<file path="src/rtl/decimator_mc.sv">
// Multi-channel TDM decimator: keeps one frame in every cfg_rate, selected by cfg_phase, behind a 2-entry output FIFO.
// Optional macro DECIM_DROP_EN: never backpressure; drop kept beats when the FIFO is full and add a drop_cnt output.
module decimator_mc #(
  parameter int BITS    = 10,
  parameter int CH      = 4,
  parameter int R_MAX   = 16,
  parameter int R_DEF   = 2,
  parameter int R_BITS  = $clog2(R_MAX + 1),
  parameter int CH_BITS = (CH > 1) ? $clog2(CH) : 1
) (
  input  logic               clk,
  input  logic               rst_n,
  input  logic [R_BITS-1:0]  cfg_rate,
  input  logic [R_BITS-1:0]  cfg_phase,
  input  logic               cfg_load,
  input  logic [BITS-1:0]    in_data,
  input  logic [CH_BITS-1:0] in_ch,
  input  logic               in_valid,
  output logic               in_ready,
  output logic [BITS-1:0]    out_data,
  output logic [CH_BITS-1:0] out_ch,
  output logic               out_valid,
  input  logic               out_ready,
  output logic               sync_err
`ifdef DECIM_DROP_EN
  ,
  output logic [15:0]        drop_cnt
`endif
);

  logic [R_BITS-1:0]  rate;
  logic [R_BITS-1:0]  phase;
  logic [R_BITS-1:0]  frame_cnt;
  logic [CH_BITS-1:0] exp_ch;
  logic [R_BITS-1:0]  load_rate;
  logic [R_BITS-1:0]  load_phase;

  logic               skid_valid;
  logic [BITS-1:0]    skid_data;
  logic [CH_BITS-1:0] skid_ch;

  logic keep;
  logic fifo_full;
  logic accept;
  logic ch_ok;
  logic push_req;
  logic push;
  logic pop;
  logic last_ch;

  // Clamp the requested rate/phase into the legal range
  always_comb begin
    load_rate  = cfg_rate;
    load_phase = cfg_phase;
    if (cfg_rate == {R_BITS{1'b0}}) begin
      load_rate = R_BITS'(1);
    end else if (cfg_rate > R_BITS'(R_MAX)) begin
      load_rate = R_BITS'(R_MAX);
    end else begin
      load_rate = cfg_rate;
    end
    if (cfg_phase >= load_rate) begin
      load_phase = load_rate - R_BITS'(1);
    end else begin
      load_phase = cfg_phase;
    end
  end

  // Handshake and FIFO push/pop decisions
  always_comb begin
    keep      = (frame_cnt == phase);
    fifo_full = skid_valid;
`ifdef DECIM_DROP_EN
    in_ready  = rst_n && !cfg_load;
`else
    in_ready  = rst_n && !cfg_load && (!keep || !fifo_full);
`endif
    accept    = in_valid && in_ready;
    ch_ok     = (in_ch == exp_ch);
    last_ch   = (exp_ch == CH_BITS'(CH - 1));
    push_req  = accept && ch_ok && keep;
    pop       = out_valid && out_ready;
    push      = push_req && (!fifo_full || pop);
  end

  // Configuration and frame/channel tracking
  always_ff @(posedge clk or negedge rst_n) begin
    if (!rst_n) begin
      rate      <= R_BITS'(R_DEF);
      phase     <= {R_BITS{1'b0}};
      frame_cnt <= {R_BITS{1'b0}};
      exp_ch    <= {CH_BITS{1'b0}};
    end else if (cfg_load) begin
      rate      <= load_rate;
      phase     <= load_phase;
      frame_cnt <= {R_BITS{1'b0}};
      exp_ch    <= {CH_BITS{1'b0}};
    end else if (accept) begin
      if (!ch_ok) begin
        // Out-of-order tag: resynchronise on the next channel-0 beat
        frame_cnt <= {R_BITS{1'b0}};
        exp_ch    <= {CH_BITS{1'b0}};
      end else if (last_ch) begin
        exp_ch <= {CH_BITS{1'b0}};
        if (frame_cnt == rate - R_BITS'(1)) begin
          frame_cnt <= {R_BITS{1'b0}};
        end else begin
          frame_cnt <= frame_cnt + R_BITS'(1);
        end
      end else begin
        exp_ch <= exp_ch + CH_BITS'(1);
      end
    end else begin
      frame_cnt <= frame_cnt;
    end
  end

  // Channel-order violation pulse
  always_ff @(posedge clk or negedge rst_n) begin
    if (!rst_n) begin
      sync_err <= 1'b0;
    end else begin
      sync_err <= accept && !ch_ok;
    end
  end

  // Output FIFO: registered head plus one skid entry
  always_ff @(posedge clk or negedge rst_n) begin
    if (!rst_n) begin
      out_valid  <= 1'b0;
      out_data   <= {BITS{1'b0}};
      out_ch     <= {CH_BITS{1'b0}};
      skid_valid <= 1'b0;
      skid_data  <= {BITS{1'b0}};
      skid_ch    <= {CH_BITS{1'b0}};
    end else if (skid_valid) begin
      if (pop) begin
        out_data <= skid_data;
        out_ch   <= skid_ch;
        if (push) begin
          skid_data <= in_data;
          skid_ch   <= in_ch;
        end else begin
          skid_valid <= 1'b0;
        end
      end else begin
        skid_valid <= 1'b1;
      end
    end else if (push && (!out_valid || pop)) begin
      out_valid <= 1'b1;
      out_data  <= in_data;
      out_ch    <= in_ch;
    end else if (push) begin
      skid_valid <= 1'b1;
      skid_data  <= in_data;
      skid_ch    <= in_ch;
    end else if (pop) begin
      out_valid <= 1'b0;
    end else begin
      out_valid <= out_valid;
    end
  end

`ifdef DECIM_DROP_EN
  // Saturating count of kept beats lost to a full FIFO
  always_ff @(posedge clk or negedge rst_n) begin
    if (!rst_n) begin
      drop_cnt <= 16'd0;
    end else if (cfg_load) begin
      drop_cnt <= 16'd0;
    end else if (push_req && !push && (drop_cnt != 16'hFFFF)) begin
      drop_cnt <= drop_cnt + 16'd1;
    end else begin
      drop_cnt <= drop_cnt;
    end
  end
`endif

endmodule
</file>
<file path="config.mk">
export PLATFORM = ihp-sg13g2
export DESIGN_NAME = decimator_mc
export DESIGN_NICKNAME = d
export VERILOG_FILES = /design/src/rtl/decimator_mc.sv
export SDC_FILE = /design/constraint.sdc
export NUM_CORES = 1
export LEC_CHECK = 0
export BUFFER_PORTS_ARGS = -buffer_cell sg13g2_buf_1
export CAP_MARGIN = 20
export CORE_MARGIN = 20
export CORE_UTILIZATION = 30
export DETAILED_ROUTE_END_ITERATION = 6
export HOLD_SLACK_MARGIN = 0.15
export PLACE_DENSITY_LB_ADDON = 0.05
export SYNTH_ARGS = -nofsm -noshare
export SYNTH_HDL_FRONTEND = slang
export SYNTH_SLANG_ARGS = --single-unit
</file>
<file path="constraint.sdc">
create_clock -name clk -period 2.45 [get_ports clk]
set_input_delay 0.49 -clock clk [delete_from_list [all_inputs] [get_ports clk]]
set_output_delay 0.49 -clock clk [all_outputs]
set_load 0.005 [all_outputs]
</file>
<file path="ihp-sg13g2_excerpts/config.mk">
# Some lines of ihp-sg13g2/config.mk
# The design's config.mk overrides what is set with ?=.
export DONT_USE_CELLS += \
sg13g2_lgcp_1 \
sg13g2_sighold \
sg13g2_slgcp_1 \
sg13g2_dfrbp_2
export IO_PLACER_V ?= Metal2
export IO_PLACER_H ?= Metal3
export MIN_ROUTING_LAYER    ?= Metal2
export MAX_ROUTING_LAYER    ?= Metal5
</file>
<file path="ihp-sg13g2_excerpts/tech.lef">
# Some lines of ihp-sg13g2/lef/sg13g2_tech.lef
LAYER Metal1
  TYPE ROUTING ;
  DIRECTION HORIZONTAL ;
  PITCH 0.42 ;
  WIDTH 0.16 ;
END Metal1
LAYER Metal2
  TYPE ROUTING ;
  DIRECTION VERTICAL ;
  PITCH 0.48 ;
  WIDTH 0.20 ;
END Metal2
LAYER Metal3
  TYPE ROUTING ;
  DIRECTION HORIZONTAL ;
  PITCH 0.42 ;
  WIDTH 0.20 ;
END Metal3
LAYER Metal4
  TYPE ROUTING ;
  DIRECTION VERTICAL ;
  PITCH 0.48 ;
  WIDTH 0.20 ;
END Metal4
LAYER Metal5
  TYPE ROUTING ;
  DIRECTION HORIZONTAL ;
  PITCH 0.42 ;
  WIDTH 0.20 ;
END Metal5
# Some lines of ihp-sg13g2/lef/sg13g2_stdcell.lef
SITE CoreSite
  CLASS CORE ;
  SIZE 0.48 BY 3.78 ;
END CoreSite
</file>
<file path="ihp-sg13g2_excerpts/setRC.tcl">
# Some lines of ihp-sg13g2/setRC.tcl
# kohm/um and pF/um, for estimates until the routed wires are extracted.
set_layer_rc -layer Metal2 -resistance 2.53519E-03 -capacitance 1.69121E-04
set_layer_rc -layer Metal3 -resistance 1.54329E-03 -capacitance 1.82832E-04
set_layer_rc -layer Metal4 -resistance 6.31424E-04 -capacitance 1.66454E-04
set_layer_rc -layer Metal5 -resistance 6.84051E-04 -capacitance 8.57431E-05
set_wire_rc -signal -resistance 2.07259E-03 -capacitance 1.73072E-04
set_wire_rc -clock -resistance 2.48603E-03 -capacitance 1.44812E-04
</file>
<file path="ihp-sg13g2_excerpts/cells.lib">
/* An excerpt, not the whole library; the values are those that the flow read. It holds, for a
   selection of cell families, the type with the most total area after synthesis of the first run.
   It also covers part of the worst setup path after layout of the first run. Some of that path's
   arcs have their delay table, in full. Everything else is left out. */
/* ihp-sg13g2/lib/sg13g2_stdcell_typ_1p20V_25C.lib */
library (sg13g2_stdcell_typ_1p20V_25C) {
  delay_model : table_lookup;
  capacitive_load_unit (1,pf);
  leakage_power_unit : "1pW";
  time_unit : "1ns";
  voltage_unit : "1V";
  nom_temperature : 25;
  nom_voltage : 1.2;
  operating_conditions (sg13g2_stdcell_typ_1p20V_25C) {
    process : 1;
    temperature : 25;
    voltage : 1.2;
  }
  lu_table_template (TIMING_DELAY_7x7ds1) {
    variable_1 : input_net_transition;
    variable_2 : total_output_net_capacitance;
  }
  cell (sg13g2_and2_2) {
    area : 10.8864;
    pin (X) {
      direction : "output";
      function : "(A*B)";
      max_capacitance : 0.6;
      timing () {
        related_pin : "A";
        timing_sense : positive_unate;
        timing_type : combinational;
        cell_rise (TIMING_DELAY_7x7ds1) {
          index_1 ("0.0186, 0.0966, 0.174, 0.3294, 0.6408, 1.263, 2.5074");
          index_2 ("0.001, 0.0468, 0.078, 0.1296, 0.216, 0.36, 0.6");
          values ( \
            "0.0820807, 0.159907, 0.203916, 0.275894, 0.395791, 0.595289, 0.927413", \
            "0.118442, 0.19711, 0.241118, 0.313148, 0.432952, 0.632504, 0.964502", \
            "0.144467, 0.225039, 0.269157, 0.341088, 0.460988, 0.660486, 0.993144", \
            "0.182449, 0.26686, 0.310517, 0.38244, 0.502466, 0.701372, 1.03367", \
            "0.23521, 0.328383, 0.37218, 0.443671, 0.562209, 0.760825, 1.09278", \
            "0.306442, 0.415833, 0.461847, 0.532135, 0.650169, 0.848118, 1.17892", \
            "0.401213, 0.535841, 0.585831, 0.658504, 0.77806, 0.974555, 1.30447" \
          );
        }
      }
    }
    pin (A) {
      direction : "input";
      capacitance : 0.00253864;
    }
    pin (B) {
      direction : "input";
      capacitance : 0.00255322;
    }
  }
  cell (sg13g2_dfrbpq_1) {
    area : 48.9888;
    cell_leakage_power : 510.516;
    pin (Q) {
      direction : "output";
      function : "IQ";
      max_capacitance : 0.3;
    }
    pin (CLK) {
      direction : "input";
      capacitance : 0.00276968;
    }
    pin (D) {
      direction : "input";
      capacitance : 0.00141962;
    }
    pin (RESET_B) {
      direction : "input";
      capacitance : 0.00508666;
    }
    ff (IQ,IQN) {
      clear : "RESET_B'";
      clocked_on : "CLK";
      next_state : "D";
    }
  }
  cell (sg13g2_mux2_1) {
    area : 18.144;
    cell_leakage_power : 246.339;
    pin (X) {
      direction : "output";
      function : "(!S*A0)+(S*A1)";
      max_capacitance : 0.3;
    }
    pin (A0) {
      direction : "input";
      capacitance : 0.00278055;
    }
    pin (A1) {
      direction : "input";
      capacitance : 0.00288461;
    }
    pin (S) {
      direction : "input";
      capacitance : 0.00505031;
    }
  }
  cell (sg13g2_nand3_1) {
    area : 9.072;
    cell_leakage_power : 87.1848;
    pin (Y) {
      direction : "output";
      function : "!(A*B*C)";
      max_capacitance : 0.3;
      timing () {
        related_pin : "B";
        timing_sense : negative_unate;
        timing_type : combinational;
        cell_fall (TIMING_DELAY_7x7ds1) {
          index_1 ("0.0186, 0.0966, 0.174, 0.3294, 0.6408, 1.263, 2.5074");
          index_2 ("0.001, 0.0234, 0.039, 0.0648, 0.108, 0.18, 0.3");
          values ( \
            "0.0533148, 0.188643, 0.281644, 0.435409, 0.692412, 1.12095, 1.83511", \
            "0.0793009, 0.223065, 0.316535, 0.470481, 0.727995, 1.15692, 1.87092", \
            "0.0964369, 0.254611, 0.349713, 0.504202, 0.761771, 1.19054, 1.9057", \
            "0.119542, 0.308527, 0.411013, 0.569884, 0.82877, 1.25777, 1.97299", \
            "0.151558, 0.395689, 0.514605, 0.689952, 0.960926, 1.39386, 2.10871", \
            "0.19783, 0.52577, 0.675432, 0.886294, 1.19177, 1.65365, 2.38264", \
            "0.268195, 0.709684, 0.911292, 1.18024, 1.55747, 2.09096, 2.88425" \
          );
        }
      }
    }
    pin (A) {
      direction : "input";
      capacitance : 0.00287977;
    }
    pin (B) {
      direction : "input";
      capacitance : 0.00300949;
    }
    pin (C) {
      direction : "input";
      capacitance : 0.00297917;
    }
  }
  cell (sg13g2_nor2_2) {
    area : 10.8864;
    pin (Y) {
      direction : "output";
      function : "!(A+B)";
      max_capacitance : 0.3;
      timing () {
        related_pin : "B";
        timing_sense : negative_unate;
        timing_type : combinational;
        cell_fall (TIMING_DELAY_7x7ds1) {
          index_1 ("0.0186, 0.0966, 0.174, 0.3294, 0.6408, 1.263, 2.5074");
          index_2 ("0.001, 0.0234, 0.039, 0.0648, 0.108, 0.18, 0.3");
          values ( \
            "0.0197571, 0.0476104, 0.0650549, 0.0937577, 0.141823, 0.221673, 0.354802", \
            "0.0386333, 0.0870498, 0.10944, 0.141944, 0.191559, 0.271936, 0.405015", \
            "0.0485818, 0.112864, 0.141504, 0.180362, 0.23623, 0.320312, 0.454285", \
            "0.060578, 0.150354, 0.188545, 0.239802, 0.308881, 0.40617, 0.549165", \
            "0.0757694, 0.202549, 0.257308, 0.327136, 0.420615, 0.5438, 0.714947", \
            "0.0931214, 0.270547, 0.349765, 0.451501, 0.580804, 0.751288, 0.973879", \
            "0.108972, 0.352664, 0.46555, 0.612956, 0.803258, 1.04346, 1.35258" \
          );
        }
      }
    }
    pin (A) {
      direction : "input";
      capacitance : 0.00580332;
    }
    pin (B) {
      direction : "input";
      capacitance : 0.00560432;
    }
  }
  cell (sg13g2_nor2b_1) {
    area : 9.072;
    cell_leakage_power : 130.258;
    pin (Y) {
      direction : "output";
      function : "!(A+!B_N)";
      max_capacitance : 0.3;
    }
    pin (A) {
      direction : "input";
      capacitance : 0.00292348;
    }
    pin (B_N) {
      direction : "input";
      capacitance : 0.00226593;
    }
  }
  cell (sg13g2_o21ai_1) {
    area : 9.072;
    cell_leakage_power : 126.64;
    pin (Y) {
      direction : "output";
      function : "!((A1+A2)*B1)";
      max_capacitance : 0.3;
    }
    pin (A1) {
      direction : "input";
      capacitance : 0.00337155;
    }
    pin (A2) {
      direction : "input";
      capacitance : 0.0033406;
    }
    pin (B1) {
      direction : "input";
      capacitance : 0.00320963;
    }
  }
}
</file>
**Use of the excerpt's cells after synthesis of the first run**

Instances and area:

| library cell | count | area of all instances (sq um) |
|---|---|---|
| dfrbpq_1 | 43 | 2106.5 |
| mux2_1 | 42 | 762.0 |
| o21ai_1 | 17 | 154.2 |
| nor2b_1 | 11 | 99.8 |
| nand3_1 | 10 | 90.7 |
| nor2_2 | 2 | 21.8 |
| and2_2 | 1 | 10.9 |
| other types (24) | 105 | 1043.1 |
| total | 231 | 4289.0 |

**Slew, load and delay along the final worst setup path of the first run**

With extracted wires. A load is pins plus wire; the timer also models wire resistance, so a delay can differ from the table's value at that load.

- Path type: input to register
- Input arrival: 0.4900 ns

Arcs:

| library cell | arc | edge in and out | input wire delay (ns) | slew at the input (ns) | fanout | load capacitance (pF) | cell delay (ns) | arrival at the output (ns) |
|---|---|---|---|---|---|---|---|---|
| buf_1 | A to X | rise to rise | 0.0000 | 0.0001 | 4 | 0.0210 | 0.1001 | 0.5902 |
| and2_2 | A to X | rise to rise | 0.0003 | 0.0926 | 2 | 0.0106 | 0.1330 | 0.7235 |
| nor2_2 | B to Y | rise to fall | 0.0001 | 0.0410 | 2 | 0.0112 | 0.0405 | 0.7640 |
| nor3_2 | C to Y | fall to rise | 0.0001 | 0.0361 | 6 | 0.0287 | 0.1774 | 0.9416 |
| nand3_1 | B to Y | rise to fall | 0.0003 | 0.2093 | 3 | 0.0117 | 0.1806 | 1.1225 |
| a22oi_1 | B1 to Y | fall to rise | 0.0001 | 0.1357 | 5 | 0.0328 | 0.2972 | 1.4198 |
| buf_1 | A to X | rise to rise | 0.0006 | 0.3040 | 8 | 0.0498 | 0.2706 | 1.6910 |
| mux2_1 | S to X | rise to fall | 0.0003 | 0.2082 | 1 | 0.0025 | 0.2043 | 1.8956 |

- Arrival time: 1.8956 ns
- Data required time: 2.5626 ns
- Path slack: 0.6670 ns

==> flow_summary.json, run 1 <==
{
  "clockBufferDepth": 2,
  "max-cap-violations": 0,
  "antenna_found_initial": 0,
  "hold_buffers": 0,
  "syn2layout_area_growth_pct": 10.7,
  "gp_congestion": 0.512,
  "r2r_end": "out_data[4]$_DFFE_PN0P_",
  "fin_crit_ps": 1780,
  "clk_pin_slew_ps": 40,
  "synth.cell_area_sq_um": 4290,
  "rr_startpoint": "exp_ch[0]$_DFFE_PN0P_",
  "yosysUniqueCellTypes": 31,
  "worst_ep_arrival_time_ps": 1900,
  "diodes": 0,
  "drtIter0Drc": 102,
  "synth_most_common_cell": "dfrbpq_1",
  "cp-endpoint": "out_data[4]$_DFFE_PN0P_",
  "final_nets": 316,
  "port_buffers": 41,
  "cp-start-kind": "primary input",
  "vias": 1778,
  "overflow": 0,
  "final_util_pct": 35.2,
  "wl_metal2_mm": 4.20,
  "drt_wl_total_mm": 7.89,
  "die_y_microns": 160,
  "path_max_fanout": 8,
  "yosysSeqAreaShare_pct": 49.1,
  "dieArea_sq_um": 25500,
  "timing.final.hold_violations": 0,
  "yosys_register_bits": 43,
  "maxSlewHeadroom_pct": 87.3,
  "synthFlopType": "dfrbpq_1",
  "grt_max_degree": 9,
  "final-setup-viol-count": 0,
  "track_usage_pct": 4.46,
  "viasPerCell": 6.09,
  "core_area_sq_um": 13500,
  "wl_per_cell_microns": 27.0,
  "startpoint": "in_ch[0]",
  "fin_skew_ps": 6.45,
  "worst-r2r-cell-count": 7,
  "numCtsBuffers": 9,
  "p_per_area_nw_per_um2": 308,
  "critPathCaptureType": "register",
  "grt_pass1_wl_mm": 12.8,
  "netlist_top_cells_area": "dfrbpq_1 49%, mux2_1 18%, o21ai_1 3.6%",
  "dp_hpwl_mm": 6.15,
  "setup.worst_path.class": "in2reg",
  "syn_avg_cell_area_sq_um": 18.6,
  "cts_root_buf": "buf_4",
  "r2r_setup_slack_ps": 780,
  "hold_class": "reg2reg",
  "synth_nets": 258,
  "min_period_over_period_pct": 72.8,
  "well_tap_count": 0,
  "clock_latency_ps": 230,
  "worst_ep_required_time_ps": 2560,
  "p_leak_nw": 564,
  "cts_setup_buffers": 0,
  "slew_viol_final": 0,
  "vdd_ir_drop_max_mv": 4.69,
  "wl_metal3_mm": 3.67,
  "htreeDepth": 3,
  "rsz0062_at_grt": "false",
  "synth_top_cell_area_share_pct": 49.1,
  "synthCells": 231,
  "yosys-top-cells-count": "43 x dfrbpq_1, 42 x mux2_1, 17 x o21ai_1",
  "fin_setup_tns_ps": 0,
  "rows": 30,
  "cts_tree": "done",
  "yosysTopAreaCell": "dfrbpq_1",
  "outcome": "finished clean",
  "worst_pin_slew_ps": 318,
  "first_global_vias": 1957,
  "drive_gt1_share_pct": 5.82,
  "initial_core_util_pct": 31.8,
  "ys_warn_count": 1,
  "io_pins": 42,
  "remaining_drc_errors": 0,
  "die_x_microns": 160,
  "drv_fanout": 0,
  "drt_pass1_iterations": 4,
  "ant_nets": 0,
  "dr_wl_metal4_microns": 28,
  "cts_resized": 0,
  "fmax_mhz": 561,
  "clock-sinks": 43
}
[layout make-up]
cell class / instances / area (sq um)
Fill cell: 879 / 8750
Sequential cell: 43 / 2110
Multi-Input combinational cell: 168 / 2020
Timing Repair Buffer: 54 / 394
Clock buffer: 9 / 131
Inverter: 13 / 70.8
Clock inverter: 5 / 27.2
[through the flow]
| step | instances | power, W | hold WS, ps | worst slack (ps) | area (sq um) |
|---|---|---|---|---|---|
| floorplan | 231 | 0.00111 | 286 | 936 | 4290 |
| global placement | 278 | 0.00118 | 307 | 471 | 4590 |
| detailed placement | 278 | 0.00118 | 308 | 403 | 4590 |
| CTS | 292 | 0.00148 | 320 | 650 | 4750 |
| global route | 292 | 0.00153 | 330 | 528 | 4750 |
| finish | 292 | 0.00146 | 315 | 667 | 4750 |
[cell families after synthesis]
| group | share of synthesized area (%) |
|---|---|
| compound gates | 8.96 |
| xor+xnor | 2.71 |
| flops | 49.1 |
| buf+inv | 3.81 |
| mux | 18.7 |
| simple gates | 16.7 |
[where the power goes]
group          switching (W)  internal [W]
clock network       0.000163      0.000141
logic              0.0000697     0.0000719
registers          0.0000207      0.000997
total               0.000254       0.00121
[sequential cells by signal (all words and copies together), names as in the netlist, 2 cells and up]
| register | count |
|---|---|
| rate | 5 |
| skid_ch | 2 |
| phase | 4 |
| exp_ch | 2 |
| frame_cnt | 5 |
| out_ch | 2 |
| skid_data | 10 |
| out_data | 10 |
[metal layers]
layer / vias to the layer above / part of all wire (%) / global-route usage (%)
Metal4: 0 / 0.35 / 0
Metal3: 4 / 46 / 7.28
Metal1: 968 / - / -
Metal2: 806 / 53 / 11.0
Metal5: - / 0 / 0
[layout by cell type (no fill, tap or decap), drive strengths merged]
cell type / synthesis / layout
xnor2: 6 / 6
nand4: 3 / 3
a21oi: 8 / 8
nand3b: 1 / 1
and2: 4 / 4
nor4: 3 / 3
o21ai: 17 / 17
a21o: 5 / 5
and3: 4 / 4
buf: 7 / 63
nand3: 10 / 10
dfrbpq: 43 / 43
xor2: 2 / 2
nor3: 9 / 9
or2: 3 / 3
mux2: 44 / 44
inv: 13 / 18
nor2b: 11 / 11
nand2b: 4 / 4
a221oi: 2 / 2
nor2: 15 / 15
nand2: 11 / 11
a22oi: 6 / 6
[critical path, cell delays in order]
cell	delay, ps
buf_1	100
and2_2	130
nor2_2	40
nor3_2	180
nand3_1	180
a22oi_1	300
buf_1	270
mux2_1	200
[how the worst min path moves through the flow]
stage	startpoint	to	slack, ps	depth (start not counted)
global placement	out_data[4]$_DFFE_PN0P_	out_data[4]$_DFFE_PN0P_	310	1
detailed placement	out_data[5]$_DFFE_PN0P_	out_data[5]$_DFFE_PN0P_	310	1
global route	skid_data[4]$_DFFE_PN0P_	skid_data[4]$_DFFE_PN0P_	330	1
CTS	out_data[8]$_DFFE_PN0P_	out_data[8]$_DFFE_PN0P_	320	1
finish	out_data[5]$_DFFE_PN0P_	out_data[5]$_DFFE_PN0P_	320	1
floorplan	phase[2]$_DFFE_PN0P_	phase[2]$_DFFE_PN0P_	290	2
Power figures use the tool's default switching activity.
==> inputs of run 2 (changes only) <==
clock period = 1.5 ns   (was 2.45 ns; I/O delays follow)
==> run 2 against run 1 <==
  * Clock-buffer cell count unchanged
  * Global-route usage is 0.11 points higher
  * Register-to-register slack worse by 640 ps
  * Wire length grew 2.3%
  * Power up 64%
  * Die area unchanged
  * Final area up 1.8%
  * Critical path depth shrank 2
  * Combinational power rose by 68%
  * Clock power increased by 65%
  * Sequential power rose by 63%
  * Sequential share of layout area shrank 0.76 points
  * Critical endpoint unchanged
==> flow_summary.json, run 2 (synthesized netlist as in run 1, its figures left out) <==
{
  "outcome": "finished clean",
  "htreeDepth": 3,
  "dp_hpwl_mm": 6.35,
  "dr_wl_metal4_microns": 32,
  "remaining_drc_errors": 0,
  "drv_fanout": 0,
  "swShare_pct": 17.5,
  "rows": 30,
  "track_usage_pct": 4.57,
  "wl_metal3_mm": 3.77,
  "cpPeakStageDelay_ps": 280,
  "final_nets": 326,
  "clockBufferDepth": 2,
  "p_seq_share_pct": 69.2,
  "rsz0062_at_grt": "false",
  "min_period_over_period_pct": 90.4,
  "initial_core_util_pct": 31.8,
  "diodes": 0,
  "p_per_area_nw_per_um2": 497,
  "fmax_mhz": 737,
  "p_leak_nw": 561,
  "worst_ep_required_time_ps": 1610,
  "clock-sinks": 43,
  "final-setup-viol-count": 0,
  "fin_setup_tns_ps": 0,
  "vdd_ir_drop_max_mv": 5.59,
  "maxSlewHeadroom_pct": 89.8,
  "path_delay_family": "simple AND/OR/NAND/NOR gates",
  "grt_pass1_wl_mm": 13.1,
  "wl_per_cell_microns": 26.7,
  "reg.largest.list": "out_data (10), skid_data (10)",
  "worst_pin_slew_ps": 255,
  "fin_crit_ps": 1360,
  "well_tap_count": 0,
  "wl_metal2_mm": 4.27,
  "use_metal4_pct": 0,
  "timing.final.hold_violations": 0,
  "die_y_microns": 160,
  "final_common_cell": "buf_1",
  "cpMaxStageDelayCell": "dfrbpq_1",
  "cts_tree": "done",
  "place_ws_ps": 25.5,
  "setup.worst_path.class": "reg2reg",
  "hold_class": "in2reg",
  "hold_buffers": 0,
  "viasPerCell": 5.93,
  "drtIter0Drc": 87,
  "drt_pass1_iterations": 4,
  "syn2layout_area_growth_pct": 12.7,
  "ant_nets": 0,
  "dieArea_sq_um": 25500,
  "cp-start-kind": "register",
  "clock_latency_ps": 220,
  "max-cap-violations": 0,
  "final_util_pct": 35.8,
  "clk_pin_slew_ps": 50,
  "intPower_w": 0.00198,
  "use_metal2_pct": 11.0,
  "port_buffers": 41,
  "cts_setup_buffers": 0,
  "place_area_sq_um": 4670,
  "first_global_vias": 1941,
  "numCtsBuffers": 9,
  "top_usage_layer": "Metal2",
  "drive_gt1_share_pct": 7.28,
  "antenna_found_initial": 0,
  "drt_wl_total_mm": 8.07,
  "path_max_fanout": 8,
  "gp_congestion": 0.513,
  "layout_common_cells": "59 x buf_1, 42 x mux2_1, 42 x dfrbpq_1",
  "die_x_microns": 160,
  "postLayoutCellArea_sq_um": 4840,
  "clockPowerShare_pct": 20.9,
  "finalPower_w": 0.00240,
  "grt_max_degree": 9,
  "overflow": 0,
  "grt_use_metal3_pct": 7.66,
  "layout_setup_ws_ps": 144,
  "comb_power_share_pct": 9.9,
  "slew_viol_final": 0,
  "io_pins": 42,
  "critPathBufInv": 1,
  "core_area_sq_um": 13500,
  "fin_skew_ps": 4.07,
  "worst_ep_arrival_time_ps": 1460,
  "critPathCaptureType": "register",
  "cts_resized": 0,
  "vias": 1791,
  "p_sw_w": 0.000420,
  "crit_chain": "xnor2_1, and3_1, nand3_1, a22oi_1, buf_4, mux2_1",
  "cts_root_buf": "buf_4"
}
[run 2: cell count changes in the layout (fill, tap and decap cells not counted), sizes merged]
cell  before  now
buf       63   73
[run 2: final cells by class]
cell class | instances | area [sq um]
repair buffers | 64 | 479
fillers | 870 | 8660
clock buffers | 9 | 131
flip-flops and latches | 43 | 2110
inverters | 13 | 70.8
clock inverters | 5 | 27.2
multi-input cells | 168 | 2020
[run 2: stage by stage]
step	instances	hold WS (ps)
2_1_floorplan	231	286
3_3_place_gp	288	307
3_5_place_dp	288	308
4_1_cts	302	258
5_1_grt	302	250
6_report	302	264
[run 2: power by group through the flow]
| stage | logic [W] | registers (W) | clock network [W] |
|---|---|---|---|
| floorplan | 0.000143 | 0.00168 | 0 |
| global placement | 0.000244 | 0.00169 | 0 |
| detailed placement | 0.000244 | 0.00168 | 0 |
| CTS | 0.000245 | 0.00166 | 0.000516 |
| global route | 0.000271 | 0.00167 | 0.000564 |
| finish | 0.000238 | 0.00166 | 0.000502 |
[run 2: final timing paths]
path,slack [ps],depth (start not counted),endpoint,start
max in group asynchronous,310,5,rate[2]$_DFFE_PN0P_,rst_n
min in group asynchronous,400,2,frame_cnt[2]$_DFFE_PN0P_,rst_n
worst min register to register,320,1,out_data[3]$_DFFE_PN0P_,out_data[3]$_DFFE_PN0P_
worst min-delay path,260,2,fifo_full$_DFF_PN0_,out_ready
worst max-delay path,140,6,out_data[4]$_DFFE_PN0P_,frame_cnt[0]$_DFFE_PN0P_
worst max register to register,140,6,out_data[4]$_DFFE_PN0P_,frame_cnt[0]$_DFFE_PN0P_
[run 2: per-layer routing]
| layer | vias up | share of wire, % |
|---|---|---|
| Metal1 | 988 | - |
| Metal4 | 0 | 0.40 |
| Metal3 | 6 | 47 |
| Metal5 | - | 0 |
| Metal2 | 797 | 53 |
[run 2: worst register-to-register path, stage by stage, from the launching register on]
cell and delay, ps:
dfrbpq_1 280, xnor2_1 140, and3_1 200, nand3_1 140
a22oi_1 140, buf_4 170, mux2_1 170
